### src/rtl/uart_fifo_tx_if.sv
// FIFO read-port bundle between the TX byte FIFO (master) and the UART serializer (slave).
interface uart_fifo_tx_if #(
    parameter int DATA_WIDTH = 8
);
    logic                  fifo_empty;
    logic [DATA_WIDTH-1:0] fifo_dout;
    logic                  fifo_rd_en;

    modport master (output fifo_empty, output fifo_dout, input fifo_rd_en);
    modport slave  (input fifo_empty, input fifo_dout, output fifo_rd_en);
endinterface

### src/rtl/uart_fifo_tx.sv
// Pops bytes from a registered-output FIFO and sends each as a UART frame (8N1 by default).
// Define UART_FIFO_TX_PARITY_EN to insert an even-parity symbol between data and stop.
module uart_fifo_tx #(
    parameter int CLOCK_FREQ = 125_000_000,
    parameter int BAUD_RATE  = 115_200,
    parameter int DATA_WIDTH = 8
) (
    input  logic          clk,
    input  logic          rst,
    input  logic          en,
    uart_fifo_tx_if.slave fifo,
    output logic          serial_out,
    output logic          busy
);
    localparam int SYMBOL_EDGE_TIME = CLOCK_FREQ / BAUD_RATE;
    localparam int CNT_WIDTH        = $clog2(SYMBOL_EDGE_TIME);
    localparam int IDX_WIDTH        = (DATA_WIDTH > 1) ? $clog2(DATA_WIDTH) : 1;
    localparam logic [CNT_WIDTH-1:0] CNT_LAST = CNT_WIDTH'(SYMBOL_EDGE_TIME - 1);
    localparam logic [IDX_WIDTH-1:0] IDX_LAST = IDX_WIDTH'(DATA_WIDTH - 1);

    typedef enum logic [2:0] {
        IDLE,
        LOAD,
        START,
        DATA,
`ifdef UART_FIFO_TX_PARITY_EN
        PARITY,
`endif
        STOP
    } state_e;

    state_e                state_q;
    logic [CNT_WIDTH-1:0]  cnt_q;
    logic [IDX_WIDTH-1:0]  idx_q;
    logic [DATA_WIDTH-1:0] shift_q;
    logic                  serial_out_q;
`ifdef UART_FIFO_TX_PARITY_EN
    logic                  parity_q;
`endif

    logic pop;
    logic sym_end;
    logic in_symbol;

    // NOTE: the pop is gated by rst so a reset cycle can never consume a FIFO entry,
    // even though the state register only returns to IDLE on the clock edge.
    assign pop       = rst && en && !fifo.fifo_empty && (state_q == IDLE);
    assign sym_end   = (cnt_q == CNT_LAST);
    assign in_symbol = (state_q != IDLE) && (state_q != LOAD);

    assign fifo.fifo_rd_en = pop;
    assign busy            = (state_q != IDLE) || pop;
    assign serial_out      = serial_out_q;

    // serial_out_q is loaded at each symbol boundary with the level of the symbol that
    // follows, so the line changes only on clock edges and each symbol lasts exactly
    // SYMBOL_EDGE_TIME cycles.
    always_ff @(posedge clk) begin
        if (!rst) begin
            // NOTE: all state, including the shift register, is cleared so an abandoned
            // frame leaves nothing behind for the next one.
            state_q      <= IDLE;
            cnt_q        <= '0;
            idx_q        <= '0;
            shift_q      <= '0;
            serial_out_q <= 1'b1;
`ifdef UART_FIFO_TX_PARITY_EN
            parity_q     <= 1'b0;
`endif
        end else begin
            // NOTE: non-blocking assignments throughout, so every branch below sees the
            // register values from before this edge.
            if (in_symbol) begin
                cnt_q <= sym_end ? '0 : cnt_q + 1'b1;
            end

            case (state_q)
                IDLE: begin
                    if (pop) begin
                        state_q <= LOAD;
                    end
                end
                LOAD: begin
                    shift_q      <= fifo.fifo_dout;
`ifdef UART_FIFO_TX_PARITY_EN
                    parity_q     <= ^fifo.fifo_dout;
`endif
                    cnt_q        <= '0;
                    idx_q        <= '0;
                    serial_out_q <= 1'b0;
                    state_q      <= START;
                end
                START: begin
                    if (sym_end) begin
                        serial_out_q <= shift_q[0];
                        state_q      <= DATA;
                    end
                end
                DATA: begin
                    if (sym_end) begin
                        if (idx_q == IDX_LAST) begin
`ifdef UART_FIFO_TX_PARITY_EN
                            serial_out_q <= parity_q;
                            state_q      <= PARITY;
`else
                            serial_out_q <= 1'b1;
                            state_q      <= STOP;
`endif
                        end else begin
                            idx_q        <= idx_q + 1'b1;
                            shift_q      <= shift_q >> 1;
                            serial_out_q <= shift_q[1];
                        end
                    end
                end
`ifdef UART_FIFO_TX_PARITY_EN
                PARITY: begin
                    if (sym_end) begin
                        serial_out_q <= 1'b1;
                        state_q      <= STOP;
                    end
                end
`endif
                STOP: begin
                    if (sym_end) begin
                        state_q <= IDLE;
                    end
                end
                default: begin
                    state_q      <= IDLE;
                    serial_out_q <= 1'b1;
                end
            endcase
        end
    end
endmodule

### src/flat_wrapper.sv
// flat-port wrapper written by rule: the top's interface ports become plain ports
module uart_fifo_tx_flat 
#(
    parameter int CLOCK_FREQ = 125_000_000,
    parameter int BAUD_RATE  = 115_200,
    parameter int DATA_WIDTH = 8
)
  (clk, rst, en, serial_out, busy, fifo_fifo_empty, fifo_fifo_dout, fifo_fifo_rd_en);
  uart_fifo_tx_if #(.DATA_WIDTH(DATA_WIDTH)) fifo_i ();
  input  logic clk;
  input  logic rst;
  input  logic en;
  output logic serial_out;
  output logic busy;
  input wire logic [$bits(fifo_i.fifo_empty)-1:0] fifo_fifo_empty;
  input wire logic [$bits(fifo_i.fifo_dout)-1:0] fifo_fifo_dout;
  output wire logic [$bits(fifo_i.fifo_rd_en)-1:0] fifo_fifo_rd_en;
  assign fifo_i.fifo_empty = fifo_fifo_empty;
  assign fifo_i.fifo_dout = fifo_fifo_dout;
  assign fifo_fifo_rd_en = fifo_i.fifo_rd_en;
  uart_fifo_tx #(.CLOCK_FREQ(CLOCK_FREQ), .BAUD_RATE(BAUD_RATE), .DATA_WIDTH(DATA_WIDTH)) u_core (.clk(clk), .rst(rst), .en(en), .fifo(fifo_i), .serial_out(serial_out), .busy(busy));
endmodule
### config.mk
export PLATFORM = ihp-sg13g2
export DESIGN_NAME = uart_fifo_tx_flat
export DESIGN_NICKNAME = d
export VERILOG_FILES = /design/src/rtl/uart_fifo_tx_if.sv /design/src/rtl/uart_fifo_tx.sv /design/src/flat_wrapper.sv
export SDC_FILE = /design/constraint.sdc
export NUM_CORES = 1
export LEC_CHECK = 0
export BUFFER_PORTS_ARGS = -buffer_cell sg13g2_buf_2
export CAP_MARGIN = 20
export CORE_MARGIN = 20
export CORE_UTILIZATION = 50
export CTS_CLUSTER_SIZE = 7
export DETAILED_ROUTE_END_ITERATION = 8
export PLACE_DENSITY = 0.72
export SLEW_MARGIN = 0
export SYNTH_ARGS = -nofsm -noshare
export SYNTH_HDL_FRONTEND = slang
export SYNTH_SLANG_ARGS = --single-unit
export TNS_END_PERCENT = 100
### constraint.sdc
create_clock -name clk -period 1.6 [get_ports clk]
set_input_delay 0.32 -clock clk [delete_from_list [all_inputs] [get_ports clk]]
set_output_delay 0.32 -clock clk [all_outputs]
set_load 0.02 [all_outputs]
==> results.ini, run 1 <==
[timing]
setup_ws_ns=0.2505
final.period_utilization_pct=84.35
rsz0062_at_grt=false
tightest_slew_ns=0.2780
slew_violations=0
hold_ws_ns=0.2994
fmax_ghz=0.7410
tns_ns=0
fin_crit_ns=1.350
setup_violations=0
drv_fanout=0
clock_skew_ns=0.003517
hold_viol=0
slew_headroom_pct=88.91

[pwr]
p_comb_share_pct=5.1
power_frac_clock_pct=21.1
ir_drop_v=0.001783
p_per_area_nw_per_um2=406.8
p_switching_w=0.0001753
swShare_pct=14.55
power_frac_seq_pct=73.8
total_leakage_power_nw=125.5
p_int_w=0.001029

[cts]
htree_levels=2
clk_latency_ns=0.19
clock-sinks=26
cts-resized-gates=0
cts-buffers-inserted=5
postCtsSetupRepairBufs=0
cts.reportedPaths.clkPinSlew_ns=0.05
cts-hold-fix-buffers=0
cts_tree=built
clockBufferDepth=2
cts_root_buf=buf_4

[final_layout]
drive_gt1_share_pct=11.33
nets=215
finalInstanceArea_um2=2961
antenna_cells=0
areaGrowthSynthToFinish_pct=14.85
finish.utilization_pct=60.85
final_cell_mix=26 x dfrbpq_1, 26 x tiehi, 17 x nor2_1, 17 x a21oi_1, 14 x buf_2

[route]
ant_nets=0
vias=1142
vias_per_cell=5.626
drc_errors=0
wl_per_cell_um=20.66
drt_iter0_drc=67
drt-total-wl_um=4193
drt_first_pass_iters=4

[worst_setup_path]
critPathLaunch=u_core.cnt_q[2]$_SDFFE_PP0P_
reg2reg_from=u_core.cnt_q[2]$_SDFFE_PP0P_
slowest_delay_ns=0.27
cp-end-kind=flip-flop
worstPathArrival_ns=1.42
cp.buffers_inverters=1
required_ns=1.67
critPathMaxFanout=8
critical_path.top_delay_family=simple AND/OR/NAND/NOR gates
path_cells=and4_2 > nand4_1 > a21oi_2 > buf_1 > nand2_1 > a21oi_1
cpMaxStageDelayCell=nand4_1
critPathLaunchType=flip-flop
crit_type=reg2reg

[floorplan]
initial_core_util_pct=52.98
num_rows=18
die-area_um2=12500
nWellTaps=0
core_um2=4866
die_h_um=111.8
fp.dieW_um=111.8
ios=15

[placement]
portBuffers=14
dp_slack_ns=0.2791
place_area_um2=2878
place_hpwl_um=3349
place.gp.congestion=0.5005

[grt]
grt_max_degree=9
metal4_usage_pct=0
grt_use_metal2_pct=13.66
grt_pass1_vias=1153
use_metal3_pct=7.475
overflow=0
grt_pass1_wl_um=6940
track_usage_pct=5.075
top_usage_layer=Metal2
antenna_found_initial=0

[yosys]
ys.warnings.count=1
syn-cell-area_um2=2578
syn_avg_cell_area_um2=16.53
synth-seq-area-share_pct=49.40
yosysUniqueCellTypes=30
synth_seq_cells=26
syn_inst=156

[job]
maxCapViolations=0

[min_path]
worstHoldStart=rst
hold_path_class=in2reg

[outcome]
status=complete, no violations

-- power by group through the flow --
stage	sequential [W]	clock (W)	combinational [W]
after floorplan	0.000900	0	0.0000401
after detailed placement	0.000901	0	0.0000606
after CTS	0.000888	0.000266	0.0000608
final	0.000889	0.000254	0.0000614
after global routing	0.000888	0.000288	0.0000688
after global placement	0.000901	0	0.0000585
-- kinds of logic (layout without fill, tap and decap cells) --
kind of cell           count (synthesis)  in the layout  share of synthesized area [%]
AND/OR/NAND/NOR                       74             74                          26.25
XOR/XNOR                              10             10                          5.630
buffers and inverters                 11             33                          3.308
multiplexers                           7              7                          4.926
flip-flops                            26             26                          49.40
other                                  1             26                         0.2815
AO/OA/AOI/OAI                         27             27                          10.20
-- path summary, 6_finish.rpt --
check	to	slack, ns	cells after the start
hold / removal	u_core.serial_out$_SDFFE_PN1P_	0.30	2
setup / recovery	u_core.shift_q[4]$_SDFFE_PN0P_	0.25	6
setup reg to reg	u_core.shift_q[4]$_SDFFE_PN0P_	0.25	6
hold reg to reg	u_core.shift_q[2]$_SDFFE_PN0P_	0.31	2
-- worst register-to-register path, stage delays in order, from the launching register on --
cell      delay [ns]
dfrbpq_1        0.24
and4_2          0.21
nand4_1         0.27
a21oi_2         0.17
buf_1           0.18
nand2_1         0.08
a21oi_1         0.08
-- synth_stat cells, drive strengths merged --
library cell	count	area share [%]
or4	1	0.56
and3	1	0.49
a22oi	1	0.42
buf	5	2.0
tiehi	1	0.28
nand2	14	4.1
nand4	6	2.5
a21o	3	1.5
mux2	7	4.9
nor3	5	2.0
nor4	1	0.42
or2	3	1.1
inv	6	1.3
nor2b	2	0.70
nand3b	3	1.5
dfrbpq	26	49
nand2b	10	3.5
xor2	7	3.9
o21ai	5	1.8
and4	3	1.8
nand3	5	1.8
and2	3	1.1
xnor2	3	1.7
nor2	17	4.8
a21oi	18	6.5
-- final cells by class --
cell class	count	area (um2)
Sequential cell	26	1274
Multi-Input combinational cell	118	1212
Timing Repair Buffer	20	170.6
Fill cell	281	1905
Clock inverter	2	10.89
Tie cell	26	188.7
Inverter	6	32.66
Clock buffer	5	72.58
-- registers in the layout, summed over array words and instances (netlist names) --
register	count
u_core.state_q	3
u_core.idx_q	3
u_core.cnt_q	11
u_core.serial_out	1
u_core.shift_q	8
-- per-stage QoR --
stage,cells,power [W]
6_report,203,0.001205
3_5_place_dp,196,0.0009618
5_1_grt,203,0.001245
2_1_floorplan,181,0.0009403
3_3_place_gp,196,0.0009591
4_1_cts,203,0.001215
-- per-layer routing --
metal	share of wire, %	up-vias	wire [um]
Metal1	-	624	-
Metal2	55	488	2308
Metal3	42	28	1751
Metal4	2.9	2	122
Metal5	0.24	-	10
(Power assumes the default switching activity.)
==> run 2, diff against run 1 <==
Settings changed: PLACE_DENSITY 0.72 to 0.75.
Clock period 1.6 ns to 1.2 ns, I/O delays scaled along.
==> results.ini, run 2 (synthesis results as in run 1) <==
[route]
drt_first_pass_iters=4
vias_per_cell=5.460
ant_nets=0
drc_errors=0
vias=1174
wl_per_cell_um=19.12
drt-total-wl_um=4111
drt_iter0_drc=45

[cts]
htree_levels=2
cts-hold-fix-buffers=0
clock-sinks=26
cts_tree=built
cts.reportedPaths.clkPinSlew_ns=0.05
clockBufferDepth=2
cts_root_buf=buf_4
cts-buffers-inserted=5
clk_latency_ns=0.20

[final_layout]
antenna_cells=0
final_common_cell=tiehi
seq_area_um2=1277
multi_input_area_um2=1227
fin_cells=215
top_regs=u_core.cnt_q x11, u_core.shift_q x8
finalInstanceArea_um2=3081
final_cell_mix=26 x tiehi, 24 x dfrbpq_1, 18 x buf_2
largest_reg_flops=11
finish.utilization_pct=63.31
areaGrowthSynthToFinish_pct=19.49
drive_gt1_share_pct=14.88
largest_register=u_core.cnt_q
fillers=249
nets=227

[timing]
fmax_ghz=0.8872
slew_violations=0
fin_crit_ns=1.127
drv_fanout=0
hold_ws_ns=0.2339
clock_skew_ns=0.002805
hold_viol=0
tightest_slew_ns=0.1823
rsz0062_at_grt=true
final.period_utilization_pct=93.93
slew_headroom_pct=92.73
setup_violations=0
setup_ws_ns=0.07287

[grt]
grt_use_metal2_pct=12.48
grt_pass1_wl_um=6782
antenna_found_initial=0
use_metal3_pct=7.650
grt_max_degree=9
metal4_usage_pct=0
overflow=0
top_usage_layer=Metal2
track_usage_pct=4.873
grt_pass1_vias=1181

[job]
maxCapViolations=0

[worst_setup_path]
r2r_setup_slack_ns=0.08
crit_type=reg2out
r2r_cells=6
reg2reg_from=u_core.cnt_q[4]$_SDFFE_PP0P_
worstPathArrival_ns=0.89
critPathMaxFanout=6
cp-end-kind=output port
r2r-end=u_core.shift_q[4]$_SDFFE_PN0P_
critPathLaunchType=flip-flop
required_ns=0.96

[pwr]
total_leakage_power_nw=124.6
p_per_area_nw_per_um2=523.9
ir_drop_v=0.004526

[floorplan]
core_um2=4866
die-area_um2=12500
num_rows=18
nWellTaps=0
ios=15
fp.dieW_um=111.8
initial_core_util_pct=52.98
die_h_um=111.8

[placement]
place_hpwl_um=3243
place.gp.congestion=0.5042
portBuffers=14
dp_slack_ns=0.0002062
placed_cells=204
place_area_um2=2945

[min_path]
worstHoldStart=fifo_fifo_dout[7]
min_to=u_core.shift_q[7]$_SDFFE_PN0P_
hold_path_class=in2reg
min_path_cells=3

[outcome]
status=complete, no violations

[run 2: worst max-delay path by stage]
stage / to / start
after detailed placement: u_core.shift_q[4]$_SDFFE_PN0P_ / u_core.cnt_q[4]$_SDFFE_PP0P_
after global placement: u_core.shift_q[3]$_SDFFE_PN0P_ / u_core.cnt_q[4]$_SDFFE_PP0P_
final: fifo_fifo_rd_en / u_core.state_q[2]$_SDFFE_PN0P_
after CTS: u_core.shift_q[4]$_SDFFE_PN0P_ / u_core.cnt_q[4]$_SDFFE_PP0P_
after floorplan: u_core.idx_q[2]$_SDFFE_PN0P_ / u_core.cnt_q[3]$_SDFFE_PP0P_
after global routing: u_core.shift_q[4]$_SDFFE_PN0P_ / u_core.state_q[1]$_SDFFE_PN0P_
[run 2: repair_timing]
action / in CTS / in global routing
resized for setup: 1 / 6
setup buffers: 0 / 4
pin swaps: 0 / 2
setup endpoints to repair: 3 / 12
[run 2: metal layers]
layer,up-vias,wire [um]
Metal1,649,-
Metal2,510,2242
Metal3,15,1775
Metal4,0,94
Metal5,-,0
[run 2: report_power, final]
group          switching [W]  internal, W
logic              0.0000499    0.0000383
registers         0.00000571      0.00118
clock network       0.000182     0.000159
total               0.000237      0.00138
[run 2: area by class of cell]
cell class              count  area share, %
clock inverters             2         0.3534
clock buffers               5          2.356
repair buffers             32          8.834
multi-input cells         118          39.81
inverters                   6          1.060
flip-flops and latches     26          41.46
tie cells                  26          6.125
[run 2: stage by stage]
stage	setup TNS [ns]	total power (W)
3_3_place_gp	0	0.001281
2_1_floorplan	0	0.001254
4_1_cts	0	0.001617
3_5_place_dp	0	0.001284
6_report	0	0.001614
5_1_grt	-0.02267	0.001662
[run 2: critical path, stage by stage (launching register included)]
cell and delay [ns]:
dfrbpq_1 0.21, buf_2 0.12, nand2b_1 0.13, nor4_2 0.10, buf_2 0.13
==> run 3, diff against run 2 <==
Settings changed: CAP_MARGIN 20 to 25, CORE_UTILIZATION 50 to 52, GPL_TIMING_DRIVEN set to 0, PLACE_DENSITY 0.75 to 0.77.
==> results.ini, run 3 (synthesis results as in run 1) <==
[cts]
cts_tree=built
clockBufferDepth=2
cts-buffers-inserted=5
cts_root_buf=buf_4
cts-hold-fix-buffers=0
cts.reportedPaths.clkPinSlew_ns=0.05
clock-sinks=26
clk_latency_ns=0.19
htree_levels=2

[route]
drt_iter0_drc=78
drc_errors=0
drt-total-wl_um=4563
ant_nets=0
vias_per_cell=5.799
wl_per_cell_um=20.84
vias=1270
drt_first_pass_iters=4

[timing]
setup_ws_ns=0.04921
final.period_utilization_pct=95.90
setup_violations=0
hold_viol=0
slew_violations=0
tightest_slew_ns=0.1947
drv_fanout=0
fin_crit_ns=1.151
tns_ns=0
clock_skew_ns=0.002426
slew_headroom_pct=92.23
fmax_ghz=0.8690
rsz0062_at_grt=true

[pwr]
ir_drop_v=0.003858
p_per_area_nw_per_um2=507.3
total_leakage_power_nw=96.99

[floorplan]
die-area_um2=12190
die_h_um=110.4
nWellTaps=0
initial_core_util_pct=57.25
fp.dieW_um=110.4
core_um2=4503
num_rows=17
ios=15

[grt]
grt_pass1_vias=1228
grt_max_degree=9
grt_pass1_wl_um=7272
track_usage_pct=5.277
antenna_found_initial=0
overflow=0

[worst_setup_path]
worstPathArrival_ns=1.22
crit_type=reg2reg
critPathLaunchType=flip-flop
cp-end-kind=flip-flop
required_ns=1.27
critPathMaxFanout=8

[final_layout]
final_common_cell=tiehi
finalInstanceArea_um2=3199
top_regs=u_core.cnt_q x11, u_core.shift_q x8
areaGrowthSynthToFinish_pct=24.07
nets=231
fillers=221
drive_gt1_share_pct=20.55
largest_register=u_core.cnt_q
antenna_cells=0
largest_reg_flops=11
final_cell_mix=26 x tiehi, 21 x dfrbpq_1, 17 x buf_2

[outcome]
status=complete, no violations

[job]
maxCapViolations=0

[placement]
place_hpwl_um=3230
portBuffers=14
place_area_um2=2923
dp_slack_ns=-0.4239
place.gp.congestion=0.5006

[min_path]
hold_path_class=in2reg

run 3: cell count changes in the layout (fill, tap and decap cells not counted), sizes merged:
cell	previous run	this run
buf	37	41
run 3: cell type report:
class	count	area [um2]	share of cell area [%]
sequential	26	1283	40.10
multi-input combinational	118	1250	39.08
timing repair buffer	32	315.7	9.870
tie	26	188.7	5.899
clock buffer	5	72.58	2.269
buffer	4	45.36	1.418
inverter	6	32.66	1.021
clock inverter	2	10.89	0.3403
run 3: metrics by stage:
step                utilization, %  hold slack [ns]  instances  total power (W)
finish                       71.03           0.2311        219         0.001623
CTS                          68.45           0.2203        212         0.001629
global placement             64.10           0.2885        195         0.001280
global route                 71.03           0.2311        219         0.001674
detailed placement           64.91           0.2993        200         0.001286
floorplan                        -           0.2774        181         0.001254
run 3: critical path, cell delays in order, from the launching register on:
cell	delay, ns
dfrbpq_1	0.20
and4_2	0.21
nand4_1	0.15
a21oi_2	0.14
buf_8	0.11
buf_16	0.07
nand3_1	0.08
a21oi_1	0.07
run 3: path summary, 6_finish.rpt:
kind,start,slack (ns),cells after the start,to
hold reg to reg,u_core.shift_q[0]$_SDFFE_PN0P_,0.31,2,u_core.shift_q[0]$_SDFFE_PN0P_
setup / recovery,u_core.cnt_q[5]$_SDFFE_PP0P_,0.05,7,u_core.idx_q[2]$_SDFFE_PN0P_
hold / removal,rst,0.23,2,u_core.serial_out$_SDFFE_PN1P_
setup reg to reg,u_core.cnt_q[5]$_SDFFE_PP0P_,0.05,7,u_core.idx_q[2]$_SDFFE_PN0P_
run 3: repair_timing:
item	in CTS	in global routing
gates resized for setup	14	11
setup endpoints to repair	20	20
setup buffers	6	8
pin swaps	3	9
run 3: layer usage:
layer / GRT usage [%] / vias to the layer above / wire (um)
Metal4: 0.07855 / 0 / 219
Metal2: 13.98 / 568 / 2422
Metal1: - / 656 / -
Metal5: 0 / - / 0
Metal3: 7.855 / 46 / 1921
run 3: power breakdown:
| group | internal [W] | switching [W] |
|---|---|---|
| combinational | 0.0000442 | 0.0000522 |
| sequential | 0.00118 | 0.00000651 |
| clock | 0.000159 | 0.000181 |
| total | 0.00138 | 0.000240 |
